[config.mk]
export PLATFORM = asap7
export DESIGN_NAME = pipe_ctrl_flat
export DESIGN_NICKNAME = d
export VERILOG_FILES = /design/src/rtl/pipe_pkg.sv /design/src/rtl/pipe_ctrl_if.sv /design/src/rtl/pipe_perf_cnt.sv /design/src/rtl/pipe_ctrl.sv /design/src/flat_wrapper.sv
export SDC_FILE = /design/constraint.sdc
export NUM_CORES = 1
export LEC_CHECK = 0
export BUFFER_PORTS_ARGS = -buffer_cell BUFx2_ASAP7_75t_R
export CORE_AREA = 1.2 1.2 5.3 5.5
export CORNER = WC
export DETAILED_ROUTE_END_ITERATION = 8
export DIE_AREA = 0 0 6.5 6.7
export PLACE_DENSITY = 0.71
export SYNTH_ARGS = -nofsm -noshare
export SYNTH_HDL_FRONTEND = slang
export SYNTH_SLANG_ARGS = --single-unit
[constraint.sdc]
# times in ps, capacitances in fF
create_clock -name CLK -period 833 [get_ports CLK]
set_input_delay 41.65 -clock CLK [delete_from_list [all_inputs] [get_ports CLK]]
set_output_delay 41.65 -clock CLK [all_outputs]
set_load 5 [all_outputs]
[src/rtl/pipe_pkg.sv]
// Shared types and constants for the pipeline sequencer.
// State encoding, the per-stage control word and the fixed control patterns.
package pipe_pkg;

  typedef enum logic [1:0] {
    INIT  = 2'd0,
    RUN   = 2'd1,
    MWAIT = 2'd2,
    HALT  = 2'd3
  } pstate_t;

  // en bit order, MSB first: PC, IF/DEC, DEC/EX, EX/MEM, MEM/WB
  typedef struct packed {
    logic [4:0] en;
    logic       dec_flush;
    logic       ex_flush;
  } pipe_ctl_t;

  localparam int EN_PC  = 4;
  localparam int EN_IFD = 3;
  localparam int EN_DEX = 2;
  localparam int EN_EXM = 1;
  localparam int EN_MWB = 0;

  // Performance counter slots
  localparam int NUM_CNT = 5;
  localparam int CNT_CYC_IX = 0;
  localparam int CNT_RET_IX = 1;
  localparam int CNT_LU_IX  = 2;
  localparam int CNT_MW_IX  = 3;
  localparam int CNT_BR_IX  = 4;

  localparam pipe_ctl_t CTL_FREEZE  = '{en: 5'b00000, dec_flush: 1'b0, ex_flush: 1'b0};
  localparam pipe_ctl_t CTL_RESET   = '{en: 5'b00000, dec_flush: 1'b1, ex_flush: 1'b1};
  localparam pipe_ctl_t CTL_INIT    = '{en: 5'b01111, dec_flush: 1'b1, ex_flush: 1'b1};
  localparam pipe_ctl_t CTL_RUN     = '{en: 5'b11111, dec_flush: 1'b0, ex_flush: 1'b0};
  localparam pipe_ctl_t CTL_BRANCH  = '{en: 5'b11111, dec_flush: 1'b1, ex_flush: 1'b1};
  localparam pipe_ctl_t CTL_LWSTALL = '{en: 5'b00111, dec_flush: 1'b0, ex_flush: 1'b1};
  localparam pipe_ctl_t CTL_IMISS   = '{en: 5'b01111, dec_flush: 1'b1, ex_flush: 1'b0};

endpackage

[src/rtl/pipe_ctrl_if.sv]
// Hazard/memory request inputs and stage-control outputs of the sequencer.
// master = hazard unit / memories / pipeline side, slave = pipe_ctrl.
interface pipe_ctrl_if;
  logic       LW_STALL;
  logic       BR_TAKEN;
  logic       IMEM_READY;
  logic       DMEM_REQ;
  logic       DMEM_ACK;
  logic       PC_EN;
  logic       IF_DEC_EN;
  logic       DEC_EX_EN;
  logic       EX_MEM_EN;
  logic       MEM_WB_EN;
  logic       DEC_FLUSH;
  logic       EX_FLUSH;
  logic       HALTED;
  logic [1:0] STATE;

  modport master (
    output LW_STALL, BR_TAKEN, IMEM_READY, DMEM_REQ, DMEM_ACK,
    input  PC_EN, IF_DEC_EN, DEC_EX_EN, EX_MEM_EN, MEM_WB_EN,
    input  DEC_FLUSH, EX_FLUSH, HALTED, STATE
  );

  modport slave (
    input  LW_STALL, BR_TAKEN, IMEM_READY, DMEM_REQ, DMEM_ACK,
    output PC_EN, IF_DEC_EN, DEC_EX_EN, EX_MEM_EN, MEM_WB_EN,
    output DEC_FLUSH, EX_FLUSH, HALTED, STATE
  );
endinterface

[src/rtl/pipe_perf_cnt.sv]
// Performance counters for the pipeline sequencer (present only with PIPE_PERF_CNT_EN).
// One wrapping counter per inc_i bit; all clear on reset and hold while frz_i.
`ifdef PIPE_PERF_CNT_EN
module pipe_perf_cnt #(
  parameter int PERF_W  = 32,
  parameter int NUM_CNT = 5
) (
  input  logic                             clk_i,
  input  logic                             rst_i,
  input  logic                             frz_i,
  input  logic [NUM_CNT-1:0]               inc_i,
  output logic [NUM_CNT-1:0][PERF_W-1:0]   cnt_o
);

  for (genvar g = 0; g < NUM_CNT; g++) begin : g_cnt
    logic [PERF_W-1:0] cnt_q, cnt_d;

    // Next value: bump on event unless frozen, wraps naturally
    always_comb begin
      cnt_d = cnt_q;
      if (!frz_i && inc_i[g]) cnt_d = cnt_q + 1'b1;
    end

    // Counter register
    always_ff @(posedge clk_i) begin
      if (rst_i) cnt_q <= '0;
      else       cnt_q <= cnt_d;
    end

    assign cnt_o[g] = cnt_q;
  end

endmodule
`endif

[src/rtl/pipe_ctrl.sv]
// Pipeline sequencer for the 5-stage core: merges hazard requests with
// IMEM/DMEM wait states into per-stage enables and bubble inserts,
// flushes after reset and halts on a DMEM timeout.
// Optional macro PIPE_PERF_CNT_EN adds the CNT_* performance counter ports.
module pipe_ctrl
  import pipe_pkg::*;
#(
  parameter int INIT_FLUSH_CYC = 2,
  parameter int DMEM_TMO       = 16,
  parameter int PERF_W         = 32
) (
  input  logic              CLK,
  input  logic              RST,
  pipe_ctrl_if.slave        bus
`ifdef PIPE_PERF_CNT_EN
  ,
  output logic [PERF_W-1:0] CNT_CYC,
  output logic [PERF_W-1:0] CNT_RET,
  output logic [PERF_W-1:0] CNT_LU,
  output logic [PERF_W-1:0] CNT_MW,
  output logic [PERF_W-1:0] CNT_BR
`endif
);

  localparam int TMO_W = $clog2(DMEM_TMO + 1);
  localparam logic [TMO_W-1:0] TMO_LAST  = TMO_W'(DMEM_TMO - 1);
  localparam logic [TMO_W-1:0] TMO_MAX   = '1;
  localparam logic [2:0]       INIT_LAST = 3'(INIT_FLUSH_CYC - 1);

  pstate_t          state_q, state_d;
  logic [TMO_W-1:0] tmo_cnt_q, tmo_cnt_d;
  logic [2:0]       init_cnt_q, init_cnt_d;
  pipe_ctl_t        ctl;
  logic             mem_hold;

  // A load/store that is not completing this cycle freezes the whole pipe
  assign mem_hold = bus.DMEM_REQ & ~bus.DMEM_ACK;

  // State and counter registers
  always_ff @(posedge CLK) begin
    if (RST) begin
      state_q    <= INIT;
      tmo_cnt_q  <= '0;
      init_cnt_q <= '0;
    end else begin
      state_q    <= state_d;
      tmo_cnt_q  <= tmo_cnt_d;
      init_cnt_q <= init_cnt_d;
    end
  end

  // Next state: init flush countdown, DMEM wait tracking, timeout to HALT
  always_comb begin
    state_d    = state_q;
    tmo_cnt_d  = tmo_cnt_q;
    init_cnt_d = init_cnt_q;
    case (state_q)
      INIT: begin
        if (init_cnt_q >= INIT_LAST) begin
          state_d    = RUN;
          init_cnt_d = '0;
        end else begin
          init_cnt_d = init_cnt_q + 3'd1;
        end
      end
      RUN: begin
        tmo_cnt_d = '0;
        if (mem_hold) state_d = MWAIT;
      end
      MWAIT: begin
        if (!mem_hold) begin
          // ACK cycle already issues normal controls, so no dead cycle on return
          state_d   = RUN;
          tmo_cnt_d = '0;
        end else begin
          tmo_cnt_d = (tmo_cnt_q == TMO_MAX) ? tmo_cnt_q : tmo_cnt_q + 1'b1;
          if (tmo_cnt_d >= TMO_LAST) begin
            state_d   = HALT;
            tmo_cnt_d = '0;
          end
        end
      end
      HALT:    state_d = HALT;
      default: state_d = INIT;
    endcase
  end

  // Stage controls: reset/init patterns, then the RUN/MWAIT priority mux
  always_comb begin
    ctl = CTL_FREEZE;
    if (RST) begin
      ctl = CTL_RESET;
    end else begin
      case (state_q)
        INIT: ctl = CTL_INIT;
        RUN, MWAIT: begin
          if (mem_hold)             ctl = CTL_FREEZE;
          else if (bus.BR_TAKEN)    ctl = CTL_BRANCH;
          else if (bus.LW_STALL)    ctl = CTL_LWSTALL;
          else if (!bus.IMEM_READY) ctl = CTL_IMISS;
          else                      ctl = CTL_RUN;
        end
        default: ctl = CTL_FREEZE;
      endcase
    end
  end

  assign bus.PC_EN     = ctl.en[EN_PC];
  assign bus.IF_DEC_EN = ctl.en[EN_IFD];
  assign bus.DEC_EX_EN = ctl.en[EN_DEX];
  assign bus.EX_MEM_EN = ctl.en[EN_EXM];
  assign bus.MEM_WB_EN = ctl.en[EN_MWB];
  assign bus.DEC_FLUSH = ctl.dec_flush;
  assign bus.EX_FLUSH  = ctl.ex_flush;
  assign bus.HALTED    = (state_q == HALT);
  assign bus.STATE     = state_q;

`ifdef PIPE_PERF_CNT_EN
  logic                            run_like;
  logic [NUM_CNT-1:0]              cnt_inc;
  logic [NUM_CNT-1:0][PERF_W-1:0]  cnt_val;

  assign run_like = (state_q == RUN) || (state_q == MWAIT);

  // Event strobes; branch and load-use only count when they win the mux
  always_comb begin
    cnt_inc             = '0;
    cnt_inc[CNT_CYC_IX] = 1'b1;
    cnt_inc[CNT_RET_IX] = run_like & ctl.en[EN_MWB];
    cnt_inc[CNT_LU_IX]  = run_like & ~mem_hold & ~bus.BR_TAKEN & bus.LW_STALL;
    cnt_inc[CNT_MW_IX]  = (state_q == MWAIT);
    cnt_inc[CNT_BR_IX]  = run_like & ~mem_hold & bus.BR_TAKEN;
  end

  pipe_perf_cnt #(
    .PERF_W  (PERF_W),
    .NUM_CNT (NUM_CNT)
  ) u_perf (
    .clk_i (CLK),
    .rst_i (RST),
    .frz_i (state_q == HALT),
    .inc_i (cnt_inc),
    .cnt_o (cnt_val)
  );

  assign CNT_CYC = cnt_val[CNT_CYC_IX];
  assign CNT_RET = cnt_val[CNT_RET_IX];
  assign CNT_LU  = cnt_val[CNT_LU_IX];
  assign CNT_MW  = cnt_val[CNT_MW_IX];
  assign CNT_BR  = cnt_val[CNT_BR_IX];
`endif

endmodule

[src/flat_wrapper.sv]
// flat-port wrapper written by rule: the top's interface ports become plain ports
module pipe_ctrl_flat import pipe_pkg::*;
#(
  parameter int INIT_FLUSH_CYC = 2,
  parameter int DMEM_TMO       = 16,
  parameter int PERF_W         = 32
)
  (CLK, RST, bus_LW_STALL, bus_BR_TAKEN, bus_IMEM_READY, bus_DMEM_REQ, bus_DMEM_ACK, bus_PC_EN, bus_IF_DEC_EN, bus_DEC_EX_EN, bus_EX_MEM_EN, bus_MEM_WB_EN, bus_DEC_FLUSH, bus_EX_FLUSH, bus_HALTED, bus_STATE);
  pipe_ctrl_if bus_i ();
  input  logic CLK;
  input  logic RST;
  input wire logic [$bits(bus_i.LW_STALL)-1:0] bus_LW_STALL;
  input wire logic [$bits(bus_i.BR_TAKEN)-1:0] bus_BR_TAKEN;
  input wire logic [$bits(bus_i.IMEM_READY)-1:0] bus_IMEM_READY;
  input wire logic [$bits(bus_i.DMEM_REQ)-1:0] bus_DMEM_REQ;
  input wire logic [$bits(bus_i.DMEM_ACK)-1:0] bus_DMEM_ACK;
  output wire logic [$bits(bus_i.PC_EN)-1:0] bus_PC_EN;
  output wire logic [$bits(bus_i.IF_DEC_EN)-1:0] bus_IF_DEC_EN;
  output wire logic [$bits(bus_i.DEC_EX_EN)-1:0] bus_DEC_EX_EN;
  output wire logic [$bits(bus_i.EX_MEM_EN)-1:0] bus_EX_MEM_EN;
  output wire logic [$bits(bus_i.MEM_WB_EN)-1:0] bus_MEM_WB_EN;
  output wire logic [$bits(bus_i.DEC_FLUSH)-1:0] bus_DEC_FLUSH;
  output wire logic [$bits(bus_i.EX_FLUSH)-1:0] bus_EX_FLUSH;
  output wire logic [$bits(bus_i.HALTED)-1:0] bus_HALTED;
  output wire logic [$bits(bus_i.STATE)-1:0] bus_STATE;
  assign bus_i.LW_STALL = bus_LW_STALL;
  assign bus_i.BR_TAKEN = bus_BR_TAKEN;
  assign bus_i.IMEM_READY = bus_IMEM_READY;
  assign bus_i.DMEM_REQ = bus_DMEM_REQ;
  assign bus_i.DMEM_ACK = bus_DMEM_ACK;
  assign bus_PC_EN = bus_i.PC_EN;
  assign bus_IF_DEC_EN = bus_i.IF_DEC_EN;
  assign bus_DEC_EX_EN = bus_i.DEC_EX_EN;
  assign bus_EX_MEM_EN = bus_i.EX_MEM_EN;
  assign bus_MEM_WB_EN = bus_i.MEM_WB_EN;
  assign bus_DEC_FLUSH = bus_i.DEC_FLUSH;
  assign bus_EX_FLUSH = bus_i.EX_FLUSH;
  assign bus_HALTED = bus_i.HALTED;
  assign bus_STATE = bus_i.STATE;
  pipe_ctrl #(.INIT_FLUSH_CYC(INIT_FLUSH_CYC), .DMEM_TMO(DMEM_TMO), .PERF_W(PERF_W)) u_core (.CLK(CLK), .RST(RST), .bus(bus_i));
endmodule
==> reports/summary.md, run 1 <==
- finished clean — result of the run
- 2.68 ps — setup skew after layout
- 16 — buffers added on ports
- 3.66% — global router's overall resource usage
- 0 — Final Hold Fails
- 0.457 — gp weighted congestion
- u_core.bus.STATE[0] — worst r2r src
- OA21x2_ASAP7_75t_R — most frequent CP cell
- output port — category of the worst setup path capture point
- 0 — final-report max-slew violation count
- 2.04 um^2 — FF/Latch Area
- 10.2 ps — hold slack final
- 398 ps — smallest setup slack after layout
- 0 — DRC
- 24 — count of unique library cells instantiated by Yosys
- 5 — number of cells on the critical path
- 1 — # H-tree levels
- 55 — gate count of the mapped netlist
- 97 — Inst Count DP
- 108 — Filler cells
- 6.50 um — die width
- 17 — IO Count
- 54.5% — post-layout util
- 1 — synth warn
- reg2out — classification of the worst setup path
- 62 — Synth Net Count
- 56.1% — relative slew slack
- 52.3% — final critical-path share of the clock period
- 199 um — wire length of the first global-routing pass
- 2 — number of cells on the worst hold path
- 3 — number of buffers inserted during clock tree synthesis
- 101 — final standard cell count with taps included and fillers excluded
- 44.4% — starting density of the core
- 653 uV — peak supply drop
- DFFHQNx1_ASAP7_75t_R — cell with the biggest individual delay on the critical path
- 8 — Max Fanout on Critical Path
- 0.132 um^2 — Avg Synthesized Cell Area
- 16.4 um^2 — total core area
- 0 — global-route congestion overflow total
- 509 — number of global-route vias before repair
- 0 — post-cts hold buffer count
- 54 ps — Clk Latency, worst-skew pair
- 0 — setup fix buffers added after clock tree synthesis
- 4.83 — number of vias per cell
- 10 — pin count of the biggest net entering global routing
- 2300 MHz — achievable frequency
- 394 ps — signal arrival time at the worst endpoint
- BUFx2_ASAP7_75t_R (20), INVx1_ASAP7_75t_R (7), DFFHQNx1_ASAP7_75t_R (7) — commonest cells after routing, fill and taps aside
- 0 — CTS resizes
- 22.9% — synth-to-layout area growth
- 4.18 um^2 — area taken by multi-input logic gates
- 79 — net count reported at finish
- 50.7% — share of cells above drive strength 1
- flip-flops — category of cells accounting for the largest share of critical-path delay
- built — TritonCTS clock tree
- 0 — antenna fix cells
- 3 — DRC violation total after the first TritonRoute iteration
- 2 — maximum buffer depth of the clock tree
- u_core.bus.STATE[0] — worst min-delay path endpoint
- 0 — final-report setup violation count
- 1 — worst path bufs/invs
- 7.28 um^2 — post-synthesis cell area
- no — RSZ-0062 raised after global routing
- 3 — Detailed Routing Iterations Pass 1
- 459 ps — worst slack after detailed placement
- 101 um — dpl hpwl
- 0 — Antenna Nets Post-Route
- 140 ps — slew at the pin closest to its max-slew limit
- RST — startpoint of the most critical hold path
- 7 — Num Clock Sinks
- NOR2x2 -> AOI21x1 -> OA21x2 -> OA21x2 -> BUFx2 — cell breakdown of the critical path
- in2reg — worst hold path type
- 6 um — M4 wirelength from detailed routing
- 43.6 um^2 — floorplan die area
- BUFx2_ASAP7_75t_R — most common cell after layout, fill and taps aside
- 117 um — final WL
- 435 ps — shortest period the worst path allows
- 6.70 um — die boundary height
- 488 — via count
- BUFx2_ASAP7_75t_R — clock root cell
- 3010 nW/um^2 — power per unit of standard cell area
- 0 ps — summed negative setup slack over all endpoints
- 15 — number of rows in the core area
- 7 — Seq cells post-synth
- 28.1% — part of the Yosys area used for sequential elements
- 791 ps — data required time at the worst endpoint
- 134 ps — slowest cell delay on critical path
- 4 — number of cells traversed by the worst register-to-register path
- 102 nW — leakage dissipation
- 48 um — WL M3
- 8.65 um^2 — total cell area at the placement stage
- flop — Worst Setup Start Kind
- 1.16 um — DR WL/cell
- 490 ps — Register-to-Register Setup Slack
- 8.94 um^2 — final standard cell area without fillers
- 26.9 uW — Tot Pwr
- u_core.tmo_cnt_q[3] — worst reg2reg path endpoint
- 0 — count of maximum capacitance violations
- 48 um — post-route M2 wirelength
- 21 ps — clock slew seen by the registers of the worst setup and hold paths
-- synthesized netlist by cell type, drive strengths merged --
library cell,count,share of area [%]
INV,8,5.2
DFFHQN,7,28
AO21,6,7.2
OA21,5,7.0
AND2,4,4.8
BUF,4,9.2
NOR2,4,7.2
XNOR2,3,7.0
AND3,2,2.4
OR3,2,2.4
AND4,1,1.4
AND5,1,4.0
AO221,1,2.0
AO22,1,1.8
AOI211,1,2.4
AOI21,1,1.6
NAND2,1,1.2
NOR3,1,2.2
OAI21,1,1.6
OR2,1,1.2
-- power by group --
group,internal (mW),leakage [nW],switching [mW],total [mW]
clock network,0.00375,3.77,0.00266,0.00641
logic,0.00446,79.9,0.00527,0.00982
registers,0.00919,18.3,0.00143,0.0106
-- layout make-up --
type	instances	share of cell area [%]
Timing Repair Buffer	16	13.1
Multi-Input combinational cell	36	46.8
Inverter	8	4.24
Tap cell	30	9.79
Sequential cell	7	22.8
Clock buffer	4	3.26
-- sequential cells by signal, indices dropped and copies added (netlist names) --
register,count
u_core.tmo_cnt_q,4
u_core.init_cnt_q,1
u_core.bus.STATE,2
-- cell families (layout without fill, tap and decap cells) --
family | count (synthesis) | in the layout | share of synthesized area, %
AO/OA/AOI/OAI | 16 | 16 | 23.6
flip-flops | 7 | 7 | 28.1
XOR/XNOR | 3 | 3 | 7.01
buffers and inverters | 12 | 28 | 14.4
AND/OR/NAND/NOR | 17 | 17 | 26.9
-- how the worst max path moves through the flow --
stage | startpoint | endpoint | slack [ps]
after detailed placement | u_core.bus.STATE[1] | bus_IF_DEC_EN | 459
after global placement | u_core.bus.STATE[1] | bus_IF_DEC_EN | 465
after CTS | u_core.bus.STATE[1] | bus_IF_DEC_EN | 396
after floorplan | u_core.bus.STATE[1] | bus_EX_MEM_EN | 487
after global routing | u_core.bus.STATE[1] | bus_IF_DEC_EN | 383
final | u_core.bus.STATE[1] | bus_IF_DEC_EN | 398
-- metal layers --
layer	global-route usage, %	part of all wire (%)	up-vias
M7	0	0	-
M5	2.67	11	0
M2	7.53	41	239
M4	1.55	5.1	14
M6	0	0	0
M3	6.40	41	24
M1	-	-	211
Power figures use the tool's default switching activity.
==> inputs of run 2 (changes only) <==
ABC_AREA = 1   (was not set)
CORE_AREA = not set   (was 1.2 1.2 5.3 5.5)
CORE_MARGIN = 1.2   (was not set)
CORE_UTILIZATION = 45   (was not set)
DIE_AREA = not set   (was 0 0 6.5 6.7)
PLACE_DENSITY = 0.74   (was 0.71)
clock period = 359 ps   (was 833 ps; I/O delays follow)
==> run 2 against run 1 <==
Routed wire length rose by 30%. Critical endpoint unchanged. Combinational power increased by 140%. Critical path type unchanged. Critical path depth up 2. Worst hold slack improved by 9.1 ps. The flow now finishes with violations (negative setup slack). Synthesized cell count rose by 18%. Global-route usage grew 0.95 points. Largest power group is now combinational cells. Non-clock buffer count grew 12.
==> reports/summary.md, run 2 <==
- finished with violations — result of the run
- negative setup slack — failing checks
- 341 ps — data required time at the worst endpoint, -450 ps
- 24 ps — clock slew seen by the registers of the worst setup and hold paths, +3 ps
- 0 — Final Hold Fails, unchanged
- 3 — number of buffers inserted during clock tree synthesis, unchanged
- 603 — number of global-route vias before repair, +18%
- 0% — fraction of registers with async set or reset after synthesis, unchanged
- 0 — final-report max-slew violation count, unchanged
- 5.27 — number of vias per cell, +9.1%
- 7.58 um^2 — post-synthesis cell area, +4.2%
- u_core.bus.STATE[0] — Critical path origin
- 16 — buffers added on ports, unchanged
- DFFHQNx1_ASAP7_75t_R — Post-synth top flop
- 1 — synth warn, unchanged
- 111 um — dpl hpwl, +11%
- 65 — gate count of the mapped netlist, +18%
- 0 — antenna fix cells, unchanged
- 0 — global-route congestion overflow total, unchanged
- 49.5% — starting density of the core, +5.2 points
- 2 — worst path bufs/invs, +1
- 0 — DRC, unchanged
- NAND2x1_ASAP7_75t_R — most frequent cell after synthesis
- 9.28% — M3 demand-to-capacity share in global routing, +2.9 points
- 10.8 um^2 — final standard cell area without fillers, +21%
- 1 — # H-tree levels, unchanged
- simple AND/OR/NAND/NOR gates — category of cells accounting for the largest share of critical-path delay
- 76.8% — relative slew slack, +21 points
- output port — category of the worst setup path capture point
- 102 — net count reported at finish, +29%
- 7 — Num Clock Sinks, unchanged
- 2720 MHz — achievable frequency
- M3 — highest-utilization routing layer at the global route stage
- 14 — number of rows in the core area, -1
- 8 — number of cells traversed by the worst register-to-register path, +4
- 4 — final-report setup violation count, +4
- 1.25 um — DR WL/cell, +7.6%
- 139 nW — leakage dissipation, +36%
- u_core.bus.STATE[0] — worst r2r src
- 4.61% — global router's overall resource usage, +0.95 points
- 6.50 um — die boundary height, -2.9%
- 643 — via count, +32%
- 244 um — wire length of the first global-routing pass, +23%
- NOR2x2_ASAP7_75t_R — most frequent CP cell
- 152 um — final WL, +30%
- 4 — Max Fanout on Critical Path, -4
- 86 — Filler cells, -20%
- 103 ps — slowest cell delay on critical path, -30 ps
- 26 ps — Register-to-Register Setup Slack, -464 ps
- -8.32 ps — smallest setup slack after layout, -406 ps
- 51.1% — share of cells above drive strength 1, +0.36 points
- flop — Worst Setup Start Kind
- DFFHQNx1_ASAP7_75t_R (27%), NAND2x1_ASAP7_75t_R (12%), NOR2x2_ASAP7_75t_R (12%), NOR2x1_ASAP7_75t_R (6.9%), INVx1_ASAP7_75t_R (5.2%) — top post-synthesis cells by area
- 9.07% — global-route M2 utilization, +1.5 points
- 15.3 um^2 — total core area, -6.7%
- 42.3 um^2 — floorplan die area, -2.9%
- yes — RSZ-0062 raised after global routing
- 9.49 um^2 — total cell area at the placement stage, +9.8%
- 3.61 ps — setup skew after layout, +0.924 ps
- BUFx6f -> NOR2x2 -> NOR2x2 -> NOR2x2 -> NOR2x2 -> AND2x4 -> BUFx6f — cell breakdown of the critical path
- 4 — flip-flop count of the largest register, all copies and words added, unchanged
- 1630 uV — peak supply drop, +150%
- DFFHQNx1_ASAP7_75t_R — cell with the biggest individual delay on the critical path
- 2 — maximum buffer depth of the clock tree, unchanged
- BUFx2_ASAP7_75t_R — clock root cell
- 0.472 — gp weighted congestion, +3.3%
- DFFHQNx1_ASAP7_75t_R — largest area contributor in the synthesized netlist
- -22.5 ps — summed negative setup slack over all endpoints, -22.5 ps
- 0 — count of maximum capacitance violations, unchanged
- reg2out — classification of the worst setup path
- 0.117 um^2 — Avg Synthesized Cell Area, -12%
- built — TritonCTS clock tree
- u_core.bus.STATE[0] — worst min-delay path endpoint
- 367 ps — shortest period the worst path allows
- 42.3% — synth-to-layout area growth
- 18 — count of unique library cells instantiated by Yosys, -25%
- 70.5% — post-layout util, +16 points
- 17 — IO Count, unchanged
- NAND2x1_ASAP7_75t_R (10), INVx1_ASAP7_75t_R (9), DFFHQNx1_ASAP7_75t_R (7), NOR2x1_ASAP7_75t_R (6), NOR2x2_ASAP7_75t_R (6) — commonest cells in the synthesized netlist
- 6.50 um — die width, about the same
- 59.2 uW — Tot Pwr, +120%
- 7 — Seq cells post-synth, unchanged
- 55 ps — Clk Latency, worst-skew pair, about the same
- 19.3 ps — hold slack final, +9.05 ps
- 2.40% — GR Layer Usage M4, +0.85 points
- 349 ps — signal arrival time at the worst endpoint, -44 ps
- 26.9% — part of the Yosys area used for sequential elements, -1.1 points
- BUFx2_ASAP7_75t_R (25), NAND2x1_ASAP7_75t_R (10), INVx1_ASAP7_75t_R (9) — commonest cells after routing, fill and taps aside
- 74.2 ps — slew at the pin closest to its max-slew limit, -66.2 ps
- 26.9% — top-area cell type share of the netlist area, -1.1 points
- u_core.tmo_cnt_q — most flop-heavy register
- 72 — Synth Net Count, +16%
- 2 — Detailed Routing Iterations Pass 1, -1
- 5490 nW/um^2 — power per unit of standard cell area, +83%
- 3 — number of cells on the worst hold path, +1
- 102% — final critical-path share of the clock period
- BUFx2_ASAP7_75t_R — most common cell after layout, fill and taps aside
- RST — startpoint of the most critical hold path
- 14 — DRC violation total after the first TritonRoute iteration, +11
- u_core.tmo_cnt_q[3] — worst reg2reg path endpoint
- 6 — pin count of the biggest net entering global routing, -4
- in2reg — worst hold path type
- 0 — Antenna Nets Post-Route, unchanged
==> run 2: metal layers <==
metal | up-vias | wire (um)
M2 | 345 | 56
M7 | - | 0
M5 | 0 | 11
M4 | 13 | 11
M6 | 0 | 0
M3 | 30 | 73
M1 | 255 | -
==> run 2: worst reg2reg max path, delay by kind of cell, from the launching register on <==
kind | cells | stage delay [ps]
buffers and inverters | 3 | 90
and+or+nand+nor | 5 | 119
DFF | 1 | 103
==> run 2: how the worst max path moves through the flow <==
stage / end / slack, ps / depth (start not counted)
finish: bus_IF_DEC_EN / -8 / 7
global route: bus_IF_DEC_EN / -19 / 7
floorplan: bus_EX_MEM_EN / 29 / 5
global placement: bus_IF_DEC_EN / 34 / 5
detailed placement: bus_IF_DEC_EN / 31 / 5
CTS: bus_IF_DEC_EN / -8 / 7
==> run 2: cells by family (layout without fill, tap and decap cells) <==
group                  Yosys count  in the layout  synth area share (%)
flip-flops                       7              7                  26.9
AO/OA/AOI/OAI                    9              9                  12.3
buffers and inverters           13             42                  9.04
XOR/XNOR                         3              3                  6.35
AND/OR/NAND/NOR                 33             33                  45.4
==> run 2: repair_timing <==
item / in CTS / in global routing
resized for setup: 5 / 1
hold endpoints to repair: 3 / 0
setup buffers: 5 / 4
pin swaps: 1 / 5
setup endpoints to repair: 7 / 7
hold buffers: 1 / 0
==> run 2: stage by stage <==
stage / worst slack (ps) / instances
2_1_floorplan: 29.3 / 65
3_3_place_gp: 33.9 / 108
3_5_place_dp: 30.9 / 108
4_1_cts: -7.70 / 118
5_1_grt: -18.6 / 122
6_report: -8.32 / 122
==> run 2: final cells by class <==
class                           count  area, um^2  area share, %
Clock buffer                        4       0.292           2.70
Inverter                           10       0.467           4.32
Multi-Input combinational cell     45        4.86           45.0
Sequential cell                     7        2.04           18.9
Tap cell                           28       0.816           7.57
Timing Repair Buffer               28        2.32           21.5
==> run 2: power by group <==
group          total, mW  internal (mW)  switching, mW  leakage [nW]
logic             0.0231         0.0105         0.0125           117
clock network     0.0155        0.00872        0.00681          3.77
registers         0.0205         0.0197       0.000860          18.3
total             0.0592         0.0389         0.0202           139
==> inputs of run 3 (changes only) <==
clock period = 330 ps   (was 359 ps; I/O delays follow)
==> run 3 against run 2 <==
The flow still finishes with violations (negative setup slack). Sequential power increased by 9.8%. Final area decreased by 4.7%. Combinational power about the same. Worst setup slack got worse by 20 ps. Critical path type unchanged. Largest cell class unchanged.
==> reports/summary.md, run 3 (same netlist as run 2, synthesis figures left out) <==
- finished with violations — result of the run
- negative setup slack — failing checks
- 109% — final critical-path share of the clock period
- 120 um — final WL, -21%
- 17 — IO Count, unchanged
- 82.0 ps — slew at the pin closest to its max-slew limit, +7.86 ps
- 6.50 um — die boundary height, unchanged
- 6 — pin count of the biggest net entering global routing, unchanged
- 1.03 um — DR WL/cell, -18%
- 40.9 uW — internal power, +5.2%
- 2790 MHz — achievable frequency
- -28.4 ps — smallest setup slack after layout, -20.1 ps
- 7 — final-report setup violation count, +3
- BUFx2_ASAP7_75t_R — clock root cell
- 15.3 um^2 — total core area, unchanged
- 7 — Num Clock Sinks, unchanged
- yes — RSZ-0062 raised after global routing
- 6.50 um — die width, unchanged
- 16.9 ps — hold slack final, -2.39 ps
- 2.95 ps — setup skew after layout, -0.652 ps
- reg2out — classification of the worst setup path
- 4 — flip-flop count of the largest register, all copies and words added, unchanged
- 15.0 ps — worst slack after detailed placement, -15.9 ps
- 358 ps — shortest period the worst path allows
- 22 — DRC violation total after the first TritonRoute iteration, +8
- 55 ps — Clk Latency, worst-skew pair, about the same
- in2reg — worst hold path type
- 74.4% — relative slew slack, -2.5 points
- 35.6% — synth-to-layout area growth
- NAND2x1 -> INVx2 -> OR3x1 -> AND2x4 -> BUFx6f — cell breakdown of the critical path
- 42.3 um^2 — floorplan die area, unchanged
- BUFx2_ASAP7_75t_R — most common cell after layout, fill and taps aside
- 4.79 — number of vias per cell, -9.0%
- u_core.tmo_cnt_q — most flop-heavy register
- 49.4% — share of cells above drive strength 1, -1.6 points
- 0.481 — gp weighted congestion, +2.1%
- 3 — number of buffers inserted during clock tree synthesis, unchanged
- 89 — Filler cells, +3.5%
- output port — category of the worst setup path capture point
- 1350 uV — peak supply drop, -17%
- 0 — count of maximum capacitance violations, unchanged
- 201 um — wire length of the first global-routing pass, -18%
- DFFHQNx1_ASAP7_75t_R — cell with the biggest individual delay on the critical path
- 128 nW — leakage dissipation, -8.2%
- 33.9% — switching fraction of total power, -0.13 points
- 314 ps — data required time at the worst endpoint, -28 ps
- 1 — # H-tree levels, unchanged
- 529 — number of global-route vias before repair, -12%
- 0 — Antenna Nets Post-Route, unchanged
- 36.2% — sequential share of power, +1.5 points
- 2 — Detailed Routing Iterations Pass 1, unchanged
- 23 ps — clock slew seen by the registers of the worst setup and hold paths, about the same
- 0 — antenna fix cells, unchanged
- 97 — net count reported at finish, -4.9%
- 342 ps — signal arrival time at the worst endpoint, -7 ps
- 3.84% — global router's overall resource usage, -0.76 points
- 561 — via count, -13%
- built — TritonCTS clock tree
- 21.1 uW — power spent charging and discharging nets, +4.5%
- 106 ps — slowest cell delay on critical path, +2 ps
- BUFx2_ASAP7_75t_R (23), NAND2x1_ASAP7_75t_R (10), INVx1_ASAP7_75t_R (8) — commonest cells after routing, fill and taps aside
- 36.7% — combinational share of power, -2.4 points
- 27.1% — fraction of power consumed by the clock network, +0.9 points
- 14 — number of rows in the core area, unchanged
- 0 — DRC, unchanged
- 0 — Final Hold Fails, unchanged
- 0 — global-route congestion overflow total, unchanged
- 49.5% — starting density of the core, unchanged
- flop — Worst Setup Start Kind
- 4 — Max Fanout on Critical Path, unchanged
- 2 — maximum buffer depth of the clock tree, unchanged
- 104 um — dpl hpwl, -6.5%
- 2 — worst path bufs/invs, unchanged
- 0 — final-report max-slew violation count, unchanged
- 16 — buffers added on ports, unchanged
- simple AND/OR/NAND/NOR gates — category of cells accounting for the largest share of critical-path delay
- 6050 nW/um^2 — power per unit of standard cell area, +10%
run 3: changes by cell type in the layout (fill, tap and decap cells not counted), sizes merged:
cell  change
BUF       -5
run 3: final timing paths:
| check | startpoint | end | slack, ps | depth (start not counted) |
|---|---|---|---|---|
| setup / recovery | u_core.bus.STATE[1] | bus_IF_DEC_EN | -28 | 5 |
| hold / removal | RST | u_core.bus.STATE[0] | 17 | 3 |
| setup reg to reg | u_core.bus.STATE[0] | u_core.tmo_cnt_q[2] | 21 | 7 |
| hold reg to reg | u_core.tmo_cnt_q[3] | u_core.tmo_cnt_q[3] | 110 | 3 |
run 3: area by class of cell:
type / count / area (um^2) / area share [%]
inverter: 10 / 0.481 / 4.68
multi-input combinational: 45 / 4.86 / 47.2
tap: 28 / 0.816 / 7.94
sequential: 7 / 2.04 / 19.9
timing repair buffer: 23 / 1.79 / 17.4
clock buffer: 4 / 0.292 / 2.84
run 3: what timing repair did:
item	CTS	global route
setup buffers	2	1
pin swaps	5	2
resized for setup	7	0
endpoints found under the hold margin	3	0
hold buffers	1	0
endpoints found under the setup margin	7	7
gates cloned	0	0
run 3: worst register-to-register path: stages (launching register included):
cell and delay, ps:
DFFHQNx1_ASAP7_75t_R 107, BUFx2_ASAP7_75t_R 52, INVx3_ASAP7_75t_R 15, NOR2x2_ASAP7_75t_R 18
NAND2x1_ASAP7_75t_R 21, NOR2x2_ASAP7_75t_R 33, NAND2x1_ASAP7_75t_R 22, AOI21x1_ASAP7_75t_R 19
run 3: metal layers:
| layer | routed length (um) | GRT usage (%) | vias up | part of all wire, % |
|---|---|---|---|---|
| M1 | - | - | 245 | - |
| M4 | 12 | 2.80 | 14 | 10 |
| M3 | 54 | 6.69 | 25 | 45 |
| M7 | 0 | 0 | - | 0 |
| M2 | 47 | 8.00 | 277 | 39 |
| M5 | 6 | 1.54 | 0 | 5.0 |
| M6 | 0 | 0 | 0 | 0 |
run 3: power groups by stage:
stage,Combinational [mW],Sequential [mW],Clock [mW]
after floorplan,0.0157,0.0235,0
after global placement,0.0206,0.0231,0
after detailed placement,0.0207,0.0232,0
after CTS,0.0226,0.0225,0.0170
after global routing,0.0239,0.0226,0.0179
final,0.0228,0.0225,0.0168
run 3: per-stage QoR:
step | power (mW) | instance area (um^2) | setup TNS (ps) | util [%] | instances
final | 0.0621 | 10.3 | -112 | 67.1 | 117
after global routing | 0.0644 | 10.3 | -203 | 67.1 | 117
after CTS | 0.0621 | 10.2 | -134 | 66.7 | 116
after detailed placement | 0.0439 | 9.56 | 0 | 62.5 | 109
after global placement | 0.0437 | 9.56 | 0 | 62.5 | 109
after floorplan | 0.0392 | 7.58 | 0 | - | 65
